[config.mk]
export PLATFORM = ihp-sg13g2
export DESIGN_NAME = fifo_axisx
export DESIGN_NICKNAME = d
export VERILOG_FILES = /design/src/rtl/fifo_axisx.sv
export SDC_FILE = /design/constraint.sdc
export NUM_CORES = 1
export LEC_CHECK = 0
export CORE_MARGIN = 24
export CORE_UTILIZATION = 68
export CTS_BUF_LIST = sg13g2_buf_2 sg13g2_buf_4 sg13g2_buf_8
export DETAILED_ROUTE_END_ITERATION = 10
export DONT_BUFFER_PORTS = 1
export PLACE_DENSITY_LB_ADDON = 0.15
export SETUP_SLACK_MARGIN = 0.4
export SYNTH_ARGS = -nofsm -noshare
export SYNTH_HDL_FRONTEND = slang
export SYNTH_SLANG_ARGS = --single-unit
export TNS_END_PERCENT = 100
[constraint.sdc]
create_clock -name clk -period 3.5 [get_ports clk]
set_input_delay 0.7 -clock clk [delete_from_list [all_inputs] [get_ports clk]]
set_output_delay 0.7 -clock clk [all_outputs]
set_load 0.05 [all_outputs]
[src/rtl/fifo_axisx.sv]
// First-word-fall-through AXI4-Stream FIFO: single clock, synchronous active-low reset.
// Outputs are derived only from registered state, so no input-to-output combinational path exists.
module fifo_axisx #(
    parameter int DATA_WIDTH = 64,
    parameter int DEPTH      = 16
) (
    input  logic                  clk,
    input  logic                  resetn,
    input  logic                  s_axis_tvalid,
    output logic                  s_axis_tready,
    input  logic [DATA_WIDTH-1:0] s_axis_tdata,
    output logic                  m_axis_tvalid,
    input  logic                  m_axis_tready,
    output logic [DATA_WIDTH-1:0] m_axis_tdata
);

    localparam int AW = $clog2(DEPTH);
    localparam logic [AW:0]   FULL_COUNT = (AW + 1)'(DEPTH);
    localparam logic [AW:0]   COUNT_ONE  = (AW + 1)'(1);
    localparam logic [AW-1:0] PTR_ONE    = AW'(1);

    logic [DATA_WIDTH-1:0] mem [DEPTH];

    logic [AW-1:0] wr_ptr_reg;
    logic [AW-1:0] wr_ptr_next;
    logic [AW-1:0] rd_ptr_reg;
    logic [AW-1:0] rd_ptr_next;
    logic [AW:0]   count_reg;
    logic [AW:0]   count_next;
    logic          ready_reg;
    logic          ready_next;
    logic          push;
    logic          pop;

    // ready_reg is a registered copy of "not full" so it can also be forced low during reset.
    assign push = s_axis_tvalid && ready_reg;
    assign pop  = m_axis_tvalid && m_axis_tready;

    always_comb begin
        wr_ptr_next = wr_ptr_reg;
        rd_ptr_next = rd_ptr_reg;
        count_next  = count_reg;
        if (push) begin
            wr_ptr_next = wr_ptr_reg + PTR_ONE;
        end
        if (pop) begin
            rd_ptr_next = rd_ptr_reg + PTR_ONE;
        end
        if (push && !pop) begin
            count_next = count_reg + COUNT_ONE;
        end else if (pop && !push) begin
            count_next = count_reg - COUNT_ONE;
        end
        ready_next = (count_next != FULL_COUNT);
    end

    always_ff @(posedge clk) begin
        if (!resetn) begin
            wr_ptr_reg <= '0;
            rd_ptr_reg <= '0;
            count_reg  <= '0;
            ready_reg  <= 1'b0;
        end else begin
            wr_ptr_reg <= wr_ptr_next;
            rd_ptr_reg <= rd_ptr_next;
            count_reg  <= count_next;
            ready_reg  <= ready_next;
        end
    end

    // Storage is deliberately not reset; only the pointers define which entries are live.
    always_ff @(posedge clk) begin
        if (resetn && push) begin
            mem[wr_ptr_reg] <= s_axis_tdata;
        end
    end

    // A push never targets the head entry while it is valid, so the head word stays stable under backpressure.
    assign s_axis_tready = ready_reg;
    assign m_axis_tvalid = (count_reg != '0);
    assign m_axis_tdata  = m_axis_tvalid ? mem[rd_ptr_reg] : '0;

endmodule

==> results.py, run 1 <==
metrics = {
    "worst_setup_path": {
        "arrival_ps": 2160,
        "cp_data_required_time_ps": 2800,
        "worst_path_largest_cell_delay_ps": 280,
        "crit_chain": "or4_1, or2_1, nand2_1, buf_4, buf_1, buf_1, o21ai_1, buf_8",
        "crit_fanout": 8,
        "start_kind": "flip-flop",
        "crit_path_end_kind": "primary output",
        "path_buf_inv": 4,
        "crit_family": "buffers and inverters",
        "cp_slowest_cell": "buf_1",
        "critPathMostFrequentCell": "buf_1",
        "path_class": "flip-flop to primary output",
    },
    "synthesis": {
        "synthCells": 3067,
        "yosysUniqueCellTypes": 30,
        "synth.area.top_cells": "dfrbpq_1 57%, mux2_1 22%, mux4_1 11%",
        "ys_seq_area_frac": 0.573,
        "yosysWarnings": 1,
        "yosysMostFrequentCell": "mux2_1",
        "ys.flop_type": "dfrbpq_1",
        "ys_seq_elements": 1042,
        "yosys-top-cells-count": "1078 x mux2_1, 1042 x dfrbpq_1, 266 x mux4_1",
        "synth_top_area_frac": 0.573,
        "syn-cell-area_mm2": 0.0891,
        "postSynthAreaPerCell_um2": 29.1,
        "synth_top_area_cell": "dfrbpq_1",
    },
    "drt": {
        "antenna_left": 0,
        "totalWireLength_um": 155000,
        "dr.pass1.iters": 5,
        "drt-wirelength-per-cell_um": 35.9,
        "metal2_length_um": 85800,
        "drc": 0,
        "metal3WireLength_um": 66500,
        "drtIter0Drc": 1290,
        "vias": 27100,
        "viasPerCell": 6.28,
        "wl_metal4_um": 2650,
    },
    "cts": {
        "htreeDepth": 5,
        "hold_buffers": 0,
        "cts_setup_buffers": 0,
        "insertion_delay_ps": 450,
        "clock-sinks": 1042,
        "clockBufferDepth": 4,
        "cts_root_buf": "buf_8",
        "numCtsBuffers": 180,
        "cts_tree": "done",
        "cts.clk_slew.worst_paths_ps": 30,
    },
    "die": {
        "coreArea_mm2": 0.130,
        "rows": 95,
        "dieWidth_um": 410,
        "initial_core_util": 0.686,
        "io_pins": 134,
        "die-area_mm2": 0.168,
        "die_h_um": 410,
        "tapCellCount": 0,
    },
    "grt": {
        "grt_overflow": 0,
        "grt_pass1_vias": 30000,
        "grt_antenna_before_repair": 1,
        "grt_max_degree": 17,
        "track_usage": 0.119,
        "grt_pass1_wl_um": 234000,
    },
    "power_and_ir_drop": {
        "p_per_area_mw_per_mm2": 282,
        "peakVddDrop_mv": 6.61,
        "p_leak_uw": 2.60,
    },
    "timing": {
        "grt_setup_unrepaired": "false",
        "holdWs_ps": 316,
        "fin_crit_ps": 2860,
        "fin_ws_ps": 642,
        "finalHoldViolations": 0,
        "drv_slew": 0,
        "setup_viol": 0,
        "period_share": 0.816,
        "relSlewSlack": 0.717,
        "drv_fanout": 1,
        "max_freq_ghz": 0.350,
        "skew_ps": 17.6,
        "worst_slew_pin_slew_ps": 711,
        "final.setup.tns_ps": 0,
    },
    "final_layout": {
        "drive_above_1_share": 0.0744,
        "largest_reg_flops": 1024,
        "nets": 4383,
        "n_antenna_cell": 0,
        "syn_to_final_growth_pct": 11.0,
    },
    "place": {
        "port_buffers": 0,
        "post-dp-hpwl_um": 115000,
        "post-place-ws_ps": 936,
        "place_congestion": 0.470,
    },
    "flow_run": {
        "maxCapViolations": 0,
    },
    "min_path": {
        "hold_path_class": "flip-flop to flip-flop",
    },
    "outcome": {
        "violations": "fanout limit",
        "status": "complete, but fails checks",
    },
}
area by class of cell:
cell class,count,area (µm²)
Clock inverter,1,18.1
Sequential cell,1042,51000
Multi-Input combinational cell,1665,32700
Clock buffer,183,4320
Tie cell,1042,7560
Fill cell,4680,31000
Inverter,1,5.44
Timing Repair Buffer,383,3350
report_power, final:
part | internal (µW) | switching [µW]
sequential | 16800 | 218
combinational | 1660 | 2330
clock | 3860 | 2980
total | 22300 | 5530
per-layer routing:
metal | track usage | part of all wire
Metal2 | 0.297 | 0.55
Metal3 | 0.186 | 0.43
Metal5 | 0 | 0.00010
Metal4 | 0.00240 | 0.017
cells in the final DEF (no fill, tap or decap), drive strengths merged:
cell type / netlist / routed
nand3: 8 / 8
nand2b: 4 / 4
or4: 1 / 1
and3: 1 / 1
nor2b: 57 / 57
tiehi: 1 / 1042
or2: 2 / 2
nor3: 1 / 1
a22oi: 1 / 1
nor2: 29 / 29
nand2: 61 / 61
a21o: 2 / 2
dfrbpq: 1042 / 1042
a21oi: 57 / 57
nor4: 4 / 4
mux2: 1078 / 1078
xnor2: 6 / 6
xor2: 7 / 7
o21ai: 60 / 60
buf: 358 / 566
nand4: 6 / 6
and2: 14 / 14
mux4: 266 / 266
inv: 1 / 2
kinds of logic (layout without fill, tap and decap cells):
| family | after synthesis | count (layout) | share of synthesized area |
|---|---|---|---|
| AO/OA/AOI/OAI | 120 | 120 | 0.0123 |
| other | 1 | 1042 | 0.0000814 |
| XOR/XNOR | 13 | 13 | 0.00212 |
| flip-flops | 1042 | 1042 | 0.573 |
| AND/OR/NAND/NOR | 188 | 188 | 0.0187 |
| buffers and inverters | 359 | 568 | 0.0608 |
| multiplexers | 1344 | 1344 | 0.333 |
repair_timing:
action,4_1_cts,5_1_grt
setup endpoints to repair,0,1
resized for setup,0,1
endpoints found under the hold margin,0,0
worst register-to-register path: cells and delay by family, from the launching register on:
family / cells / stage delay (ps)
and+or+nand+nor: 2 / 1140
muxes: 1 / 210
buffers and inverters: 2 / 530
DFF: 1 / 370
worst paths after layout:
path                           to  cells after the start  slack, ps     startpoint
hold / removal         mem[3][18]                      1        320     mem[3][18]
setup reg to reg      mem[12][38]                      5       1120  s_axis_tready
hold reg to reg        mem[3][18]                      1        320     mem[3][18]
setup / recovery  m_axis_tdata[4]                      8        640   count_reg[3]
per-stage QoR:
step,cells,utilization,total power (µW),cell area (µm²)
2_1_floorplan,4108,-,20200,96700
3_3_place_gp,4133,0.728,21100,94600
3_5_place_dp,4133,0.728,21200,94600
4_1_cts,4317,0.761,27900,99000
5_1_grt,4317,0.761,28600,99000
6_report,4317,0.761,27900,99000
Note: power is estimated with default switching activity, not from simulation.
==> run 2, diff against run 1 <==
--- a/config.mk
+++ b/config.mk
@@ -6,7 +6,7 @@
 export NUM_CORES = 1
 export LEC_CHECK = 0
 export CORE_MARGIN = 24
-export CORE_UTILIZATION = 68
+export CORE_UTILIZATION = 57
 export CTS_BUF_LIST = sg13g2_buf_2 sg13g2_buf_4 sg13g2_buf_8
 export DETAILED_ROUTE_END_ITERATION = 10
 export DONT_BUFFER_PORTS = 1
==> constraint.sdc (replaced) <==
create_clock -name clk -period 2.45 [get_ports clk]
set_input_delay 0.49 -clock clk [delete_from_list [all_inputs] [get_ports clk]]
set_output_delay 0.49 -clock clk [all_outputs]
set_load 0.05 [all_outputs]
==> run 2 against run 1 <==
The flow still finishes with violations (fanout limit). Cell count rose by 1.6%. Combinational power rose by 81%. Sequential share of layout area fell by 1.8 points. Cell area rose by 3.6%. Register-to-register slack got worse by 560 ps.
==> results.py, run 2 (synthesis gave the netlist of run 1 again) <==
metrics = {
    "worst_setup_path": {
        "path_buf_inv": 4,
        "arrival_ps": 1800,
        "crit_fanout": 7,
        "cp_data_required_time_ps": 1960,
        "reg2reg_slack_ps": 560,
        "worst_path_largest_cell_delay_ps": 250,
        "start_kind": "flip-flop",
        "cp_slowest_cell": "o21ai_1",
        "path_class": "flip-flop to primary output",
        "crit_family": "buffers and inverters",
        "crit_chain": "buf_16, buf_16, buf_16, mux4_1, nor2b_2, a21oi_2, o21ai_1, buf_4",
        "critPathMostFrequentCell": "buf_16",
        "crit_path_end_kind": "primary output",
    },
    "drt": {
        "vias": 26400,
        "drc": 0,
        "drtIter0Drc": 1234,
        "dr.pass1.iters": 5,
        "viasPerCell": 6.03,
        "totalWireLength_um": 153000,
        "drt-wirelength-per-cell_um": 34.9,
        "antenna_left": 0,
    },
    "timing": {
        "period_share": 0.934,
        "grt_setup_unrepaired": "true",
        "worst_slew_pin_slew_ps": 408,
        "setup_viol": 0,
        "drv_slew": 0,
        "max_freq_ghz": 0.437,
        "final.setup.tns_ps": 0,
        "skew_ps": 12.9,
        "drv_fanout": 1,
        "fin_crit_ps": 2290,
        "relSlewSlack": 0.837,
        "finalHoldViolations": 0,
    },
    "die": {
        "initial_core_util": 0.579,
        "die-area_mm2": 0.197,
        "rows": 103,
        "coreArea_mm2": 0.154,
        "dieWidth_um": 443,
        "die_h_um": 443,
        "io_pins": 134,
        "tapCellCount": 0,
    },
    "grt": {
        "grt_pass1_vias": 29400,
        "grt_busiest_layer": "Metal2",
        "grt_overflow": 0,
        "use_metal4": 0.0000424,
        "use_metal2": 0.245,
        "grt_use_metal3": 0.163,
        "track_usage": 0.0999,
        "grt_antenna_before_repair": 0,
        "grt_pass1_wl_um": 229000,
        "grt_max_degree": 17,
    },
    "cts": {
        "cts_root_buf": "buf_8",
        "htreeDepth": 5,
        "cts.clk_slew.worst_paths_ps": 30,
        "clockBufferDepth": 4,
        "cts_tree": "done",
        "numCtsBuffers": 180,
        "insertion_delay_ps": 450,
        "clock-sinks": 1042,
    },
    "final_layout": {
        "drive_above_1_share": 0.125,
        "final_common_cell": "mux2_1",
        "nets": 4450,
        "final_cell_mix": "1077 x mux2_1, 1042 x tiehi, 1033 x dfrbpq_1, 298 x buf_8, 266 x mux4_1",
        "largest_reg_flops": 1024,
        "syn_to_final_growth_pct": 15.0,
        "n_antenna_cell": 0,
    },
    "place": {
        "port_buffers": 0,
        "place_congestion": 0.480,
        "post-dp-hpwl_um": 110000,
    },
    "power_and_ir_drop": {
        "p_seq_frac": 0.587,
        "swShare": 0.198,
        "p_per_area_mw_per_mm2": 404,
        "total_power_uw": 41400,
        "clkPwrFrac": 0.238,
        "p_switching_uw": 8180,
        "peakVddDrop_mv": 5.66,
        "p_comb_frac": 0.175,
        "p_leak_uw": 3.93,
        "p_int_uw": 33200,
    },
    "flow_run": {
        "maxCapViolations": 0,
    },
    "min_path": {
        "hold_path_class": "input port to flip-flop",
    },
    "outcome": {
        "status": "complete, but fails checks",
        "violations": "fanout limit",
    },
}
## run 2: repair_timing
action                                  CTS  global route
hold buffers                              0             0
endpoints found under the setup margin   65            64
pin swaps                                33            12
setup buffers                            15            10
resized for setup                       204            51
## run 2: layout make-up
cell class,instances,area (µm²)
clock buffer,183,4320
sequential,1042,51100
multi-input combinational,1665,32800
fill,6560,51300
timing repair buffer,450,6680
inverter,1,5.44
clock inverter,1,18.1
tie,1042,7560
## run 2: final timing paths
check,from,endpoint,cells after the start
hold reg to reg,mem[14][36],mem[14][36],1
setup reg to reg,s_axis_tready,mem[9][19],8
setup / recovery,flip-flop,m_axis_tdata[2],8
hold / removal,s_axis_tdata[9],mem[10][9],1
## run 2: through the flow
| step | setup slack (ps) | hold slack (ps) | cell area, µm² | utilization | instances |
|---|---|---|---|---|---|
| after floorplan | 749 | 298 | 96700 | - | 4108 |
| after global placement | 231 | 308 | 96200 | 0.625 | 4175 |
| after detailed placement | 240 | 309 | 96200 | 0.625 | 4175 |
| after CTS | 107 | 112 | 102000 | 0.663 | 4374 |
| after global routing | 38.1 | 93.2 | 102000 | 0.666 | 4384 |
| final | 162 | 168 | 102000 | 0.666 | 4384 |
## run 2: power by group through the flow
stage | clock, µW | sequential [µW] | combinational [µW]
after CTS | 9900 | 24300 | 7040
after global routing | 10500 | 24400 | 7680
after floorplan | 0 | 24400 | 4480
final | 9850 | 24300 | 7240
after detailed placement | 0 | 24500 | 6520
after global placement | 0 | 24500 | 6510
## run 2: per-layer routing
metal,wire length [µm],share of wire
Metal5,0,0
Metal4,1300,0.0085
Metal3,67700,0.44
Metal2,84000,0.55
==> run 3, diff against run 2 <==
--- a/config.mk
+++ b/config.mk
@@ -5,6 +5,7 @@
 export SDC_FILE = /design/constraint.sdc
 export NUM_CORES = 1
 export LEC_CHECK = 0
+export ABC_AREA = 1
 export CORE_MARGIN = 24
 export CORE_UTILIZATION = 57
 export CTS_BUF_LIST = sg13g2_buf_2 sg13g2_buf_4 sg13g2_buf_8
==> constraint.sdc (replaced) <==
create_clock -name clk -period 2.45 [get_ports clk]
set_input_delay 0.49 -clock clk [delete_from_list [all_inputs] [get_ports clk]]
set_output_delay 0.49 -clock clk [all_outputs]
set_load 0.1 [all_outputs]
==> run 3 against run 2 <==
The run still ends with fanout limit unresolved. Die area is 3.6% higher. Combinational power increased by 52%. Power increased by 13%. Clock power up 0.7%. Largest cell class unchanged. Largest power group unchanged.
==> results.py, run 3 <==
metrics = {
    "grt": {
        "grt_pass1_vias": 43000,
        "grt_overflow": 0,
        "grt_max_degree": 17,
        "grt_pass1_wl_um": 298000,
        "grt_antenna_before_repair": 1,
        "track_usage": 0.121,
    },
    "die": {
        "rows": 106,
        "die_h_um": 451,
        "dieWidth_um": 451,
        "tapCellCount": 0,
        "initial_core_util": 0.574,
        "io_pins": 134,
        "die-area_mm2": 0.204,
        "coreArea_mm2": 0.162,
    },
    "min_path": {
        "min_delay_path_depth": 2,
        "worstHoldEndpoint": "s_axis_tready",
        "holdCritStartpoint": "resetn",
        "hold_path_class": "input port to flip-flop",
    },
    "worst_setup_path": {
        "cp_data_required_time_ps": 1960,
        "worstReg2RegEnd": "mem[15][14]",
        "arrival_ps": 1820,
        "crit_chain": "inv_8, buf_16, buf_8, buf_16, buf_8, buf_8, nand2b_1, nand3_1, nand3_1, nand3_1, a21oi_2, buf_8",
        "start_kind": "flip-flop",
        "crit_fanout": 8,
        "reg2reg_slack_ps": 610,
        "ff2ff_path_depth": 7,
        "critPathMostFrequentCell": "buf_8",
        "r2r-start": "s_axis_tready",
        "path_class": "flip-flop to primary output",
        "worst_path_largest_cell_delay_ps": 280,
        "cp_slowest_cell": "dfrbpq_2",
        "crit_path_end_kind": "primary output",
    },
    "synthesis": {
        "ys.flop_type": "dfrbpq_1",
        "ys_seq_area_frac": 0.551,
        "yosysUniqueCellTypes": 25,
        "synthCells": 5785,
        "yosys-top-cells-count": "1127 x o21ai_1, 1049 x nand2_1, 1042 x dfrbpq_1",
        "syn-cell-area_mm2": 0.0927,
        "synth_top_area_cell": "dfrbpq_1",
        "yosysWarnings": 1,
        "ys_seq_elements": 1042,
        "yosysMostFrequentCell": "o21ai_1",
        "postSynthAreaPerCell_um2": 16.0,
        "synth_top_area_frac": 0.551,
        "synth.area.top_cells": "dfrbpq_1 55%, o21ai_1 11%, nand2_1 8.2%",
    },
    "flow_run": {
        "maxCapViolations": 0,
    },
    "timing": {
        "drv_slew": 0,
        "drv_fanout": 1,
        "relSlewSlack": 0.810,
        "setup_viol": 0,
        "max_freq_ghz": 0.432,
        "worst_slew_pin_slew_ps": 475,
        "period_share": 0.944,
        "grt_setup_unrepaired": "true",
        "finalHoldViolations": 0,
        "fin_crit_ps": 2310,
        "final.setup.tns_ps": 0,
        "holdWs_ps": 130,
        "skew_ps": 16.5,
    },
    "final_layout": {
        "fillers": 7662,
        "largest_reg_flops": 1024,
        "final_common_cell": "o21ai_1",
        "n_antenna_cell": 0,
        "drive_above_1_share": 0.0983,
        "syn_to_final_growth_pct": 20.6,
        "multi_input_area_mm2": 0.0351,
        "final_cell_mix": "1127 x o21ai_1, 1048 x nand2_1, 1042 x tiehi, 1038 x dfrbpq_1, 813 x nand2b_1",
        "final_area_mm2": 0.112,
        "regArea_mm2": 0.0511,
        "final_cell_count_no_fill": 7474,
        "nets": 7539,
    },
    "outcome": {
        "violations": "fanout limit",
        "status": "complete, but fails checks",
    },
    "power_and_ir_drop": {
        "p_per_area_mw_per_mm2": 417,
        "peakVddDrop_mv": 9.86,
        "p_leak_uw": 3.79,
    },
    "drt": {
        "dr.pass1.iters": 5,
        "totalWireLength_um": 198000,
        "drc": 0,
        "drtIter0Drc": 2556,
        "vias": 43700,
        "drt-wirelength-per-cell_um": 26.4,
        "viasPerCell": 5.85,
        "antenna_left": 0,
    },
    "place": {
        "dpl.cell_count": 7241,
        "place_congestion": 0.493,
        "port_buffers": 0,
        "placed_area_mm2": 0.103,
        "post-dp-hpwl_um": 147000,
    },
    "cts": {
        "clock-sinks": 1042,
        "cts.clk_slew.worst_paths_ps": 30,
        "numCtsBuffers": 180,
        "insertion_delay_ps": 460,
        "cts_tree": "done",
        "clockBufferDepth": 4,
        "cts_root_buf": "buf_8",
        "htreeDepth": 5,
    },
}
[run 3: worst max-delay path by stage]
| stage | startpoint | to | slack [ps] | cells past startpoint |
|---|---|---|---|---|
| 6_report | flip-flop | m_axis_tdata[2] | 140 | 12 |
| 5_1_grt | flip-flop | m_axis_tdata[2] | -40 | 12 |
| 4_1_cts | flip-flop | m_axis_tdata[62] | 50 | 10 |
| 3_5_place_dp | flip-flop | m_axis_tdata[10] | 220 | 11 |
| 3_3_place_gp | flip-flop | m_axis_tdata[45] | 250 | 10 |
| 2_1_floorplan | flip-flop | m_axis_tdata[10] | 490 | 9 |
[run 3: metrics by stage]
stage	util	power, µW	setup WS, ps
after global placement	0.636	35600	247
after detailed placement	0.636	35800	223
after global routing	0.692	48100	-44.9
after CTS	0.674	46100	51.4
final	0.692	46600	137
after floorplan	-	32000	489
[run 3: power by group]
group / switching (µW) / internal, µW
clock network: 4400 / 5520
registers: 532 / 25100
logic: 6960 / 4060
[run 3: area by class of cell]
type / count / share of cell area
Sequential cell: 1042 / 0.457
Multi-Input combinational cell: 4012 / 0.314
Timing Repair Buffer: 1009 / 0.114
Tie cell: 1042 / 0.0676
Clock buffer: 183 / 0.0386
Inverter: 184 / 0.00935
Clock inverter: 2 / 0.000146
[run 3: logic make-up (layout without fill, tap and decap cells)]
kind of cell | count (synthesis) | after routing | synth area share
AO/OA/AOI/OAI | 1317 | 1317 | 0.129
XOR/XNOR | 3 | 3 | 0.000470
buffers and inverters | 730 | 1378 | 0.0768
flip-flops | 1042 | 1042 | 0.551
AND/OR/NAND/NOR | 2692 | 2692 | 0.243
other | 1 | 1042 | 0.0000783
[run 3: critical path, delay by kind of cell (launching register included)]
kind / cells / cell delay (ps)
AOI/OAI and AO/OA: 1 / 120
buffers and inverters: 7 / 650
DFF: 1 / 280
and+or+nand+nor: 4 / 330
[run 3: repair_timing]
action,in CTS,in global routing
hold buffers,0,0
gates resized for setup,345,332
setup buffers,17,31
pin swaps,47,136
setup endpoints to repair,64,64
[run 3: routing by layer]
metal | track usage | wire length [µm]
Metal2 | 0.297 | 104000
Metal3 | 0.197 | 85900
Metal4 | 0.00113 | 7270
Metal5 | 0 | 48
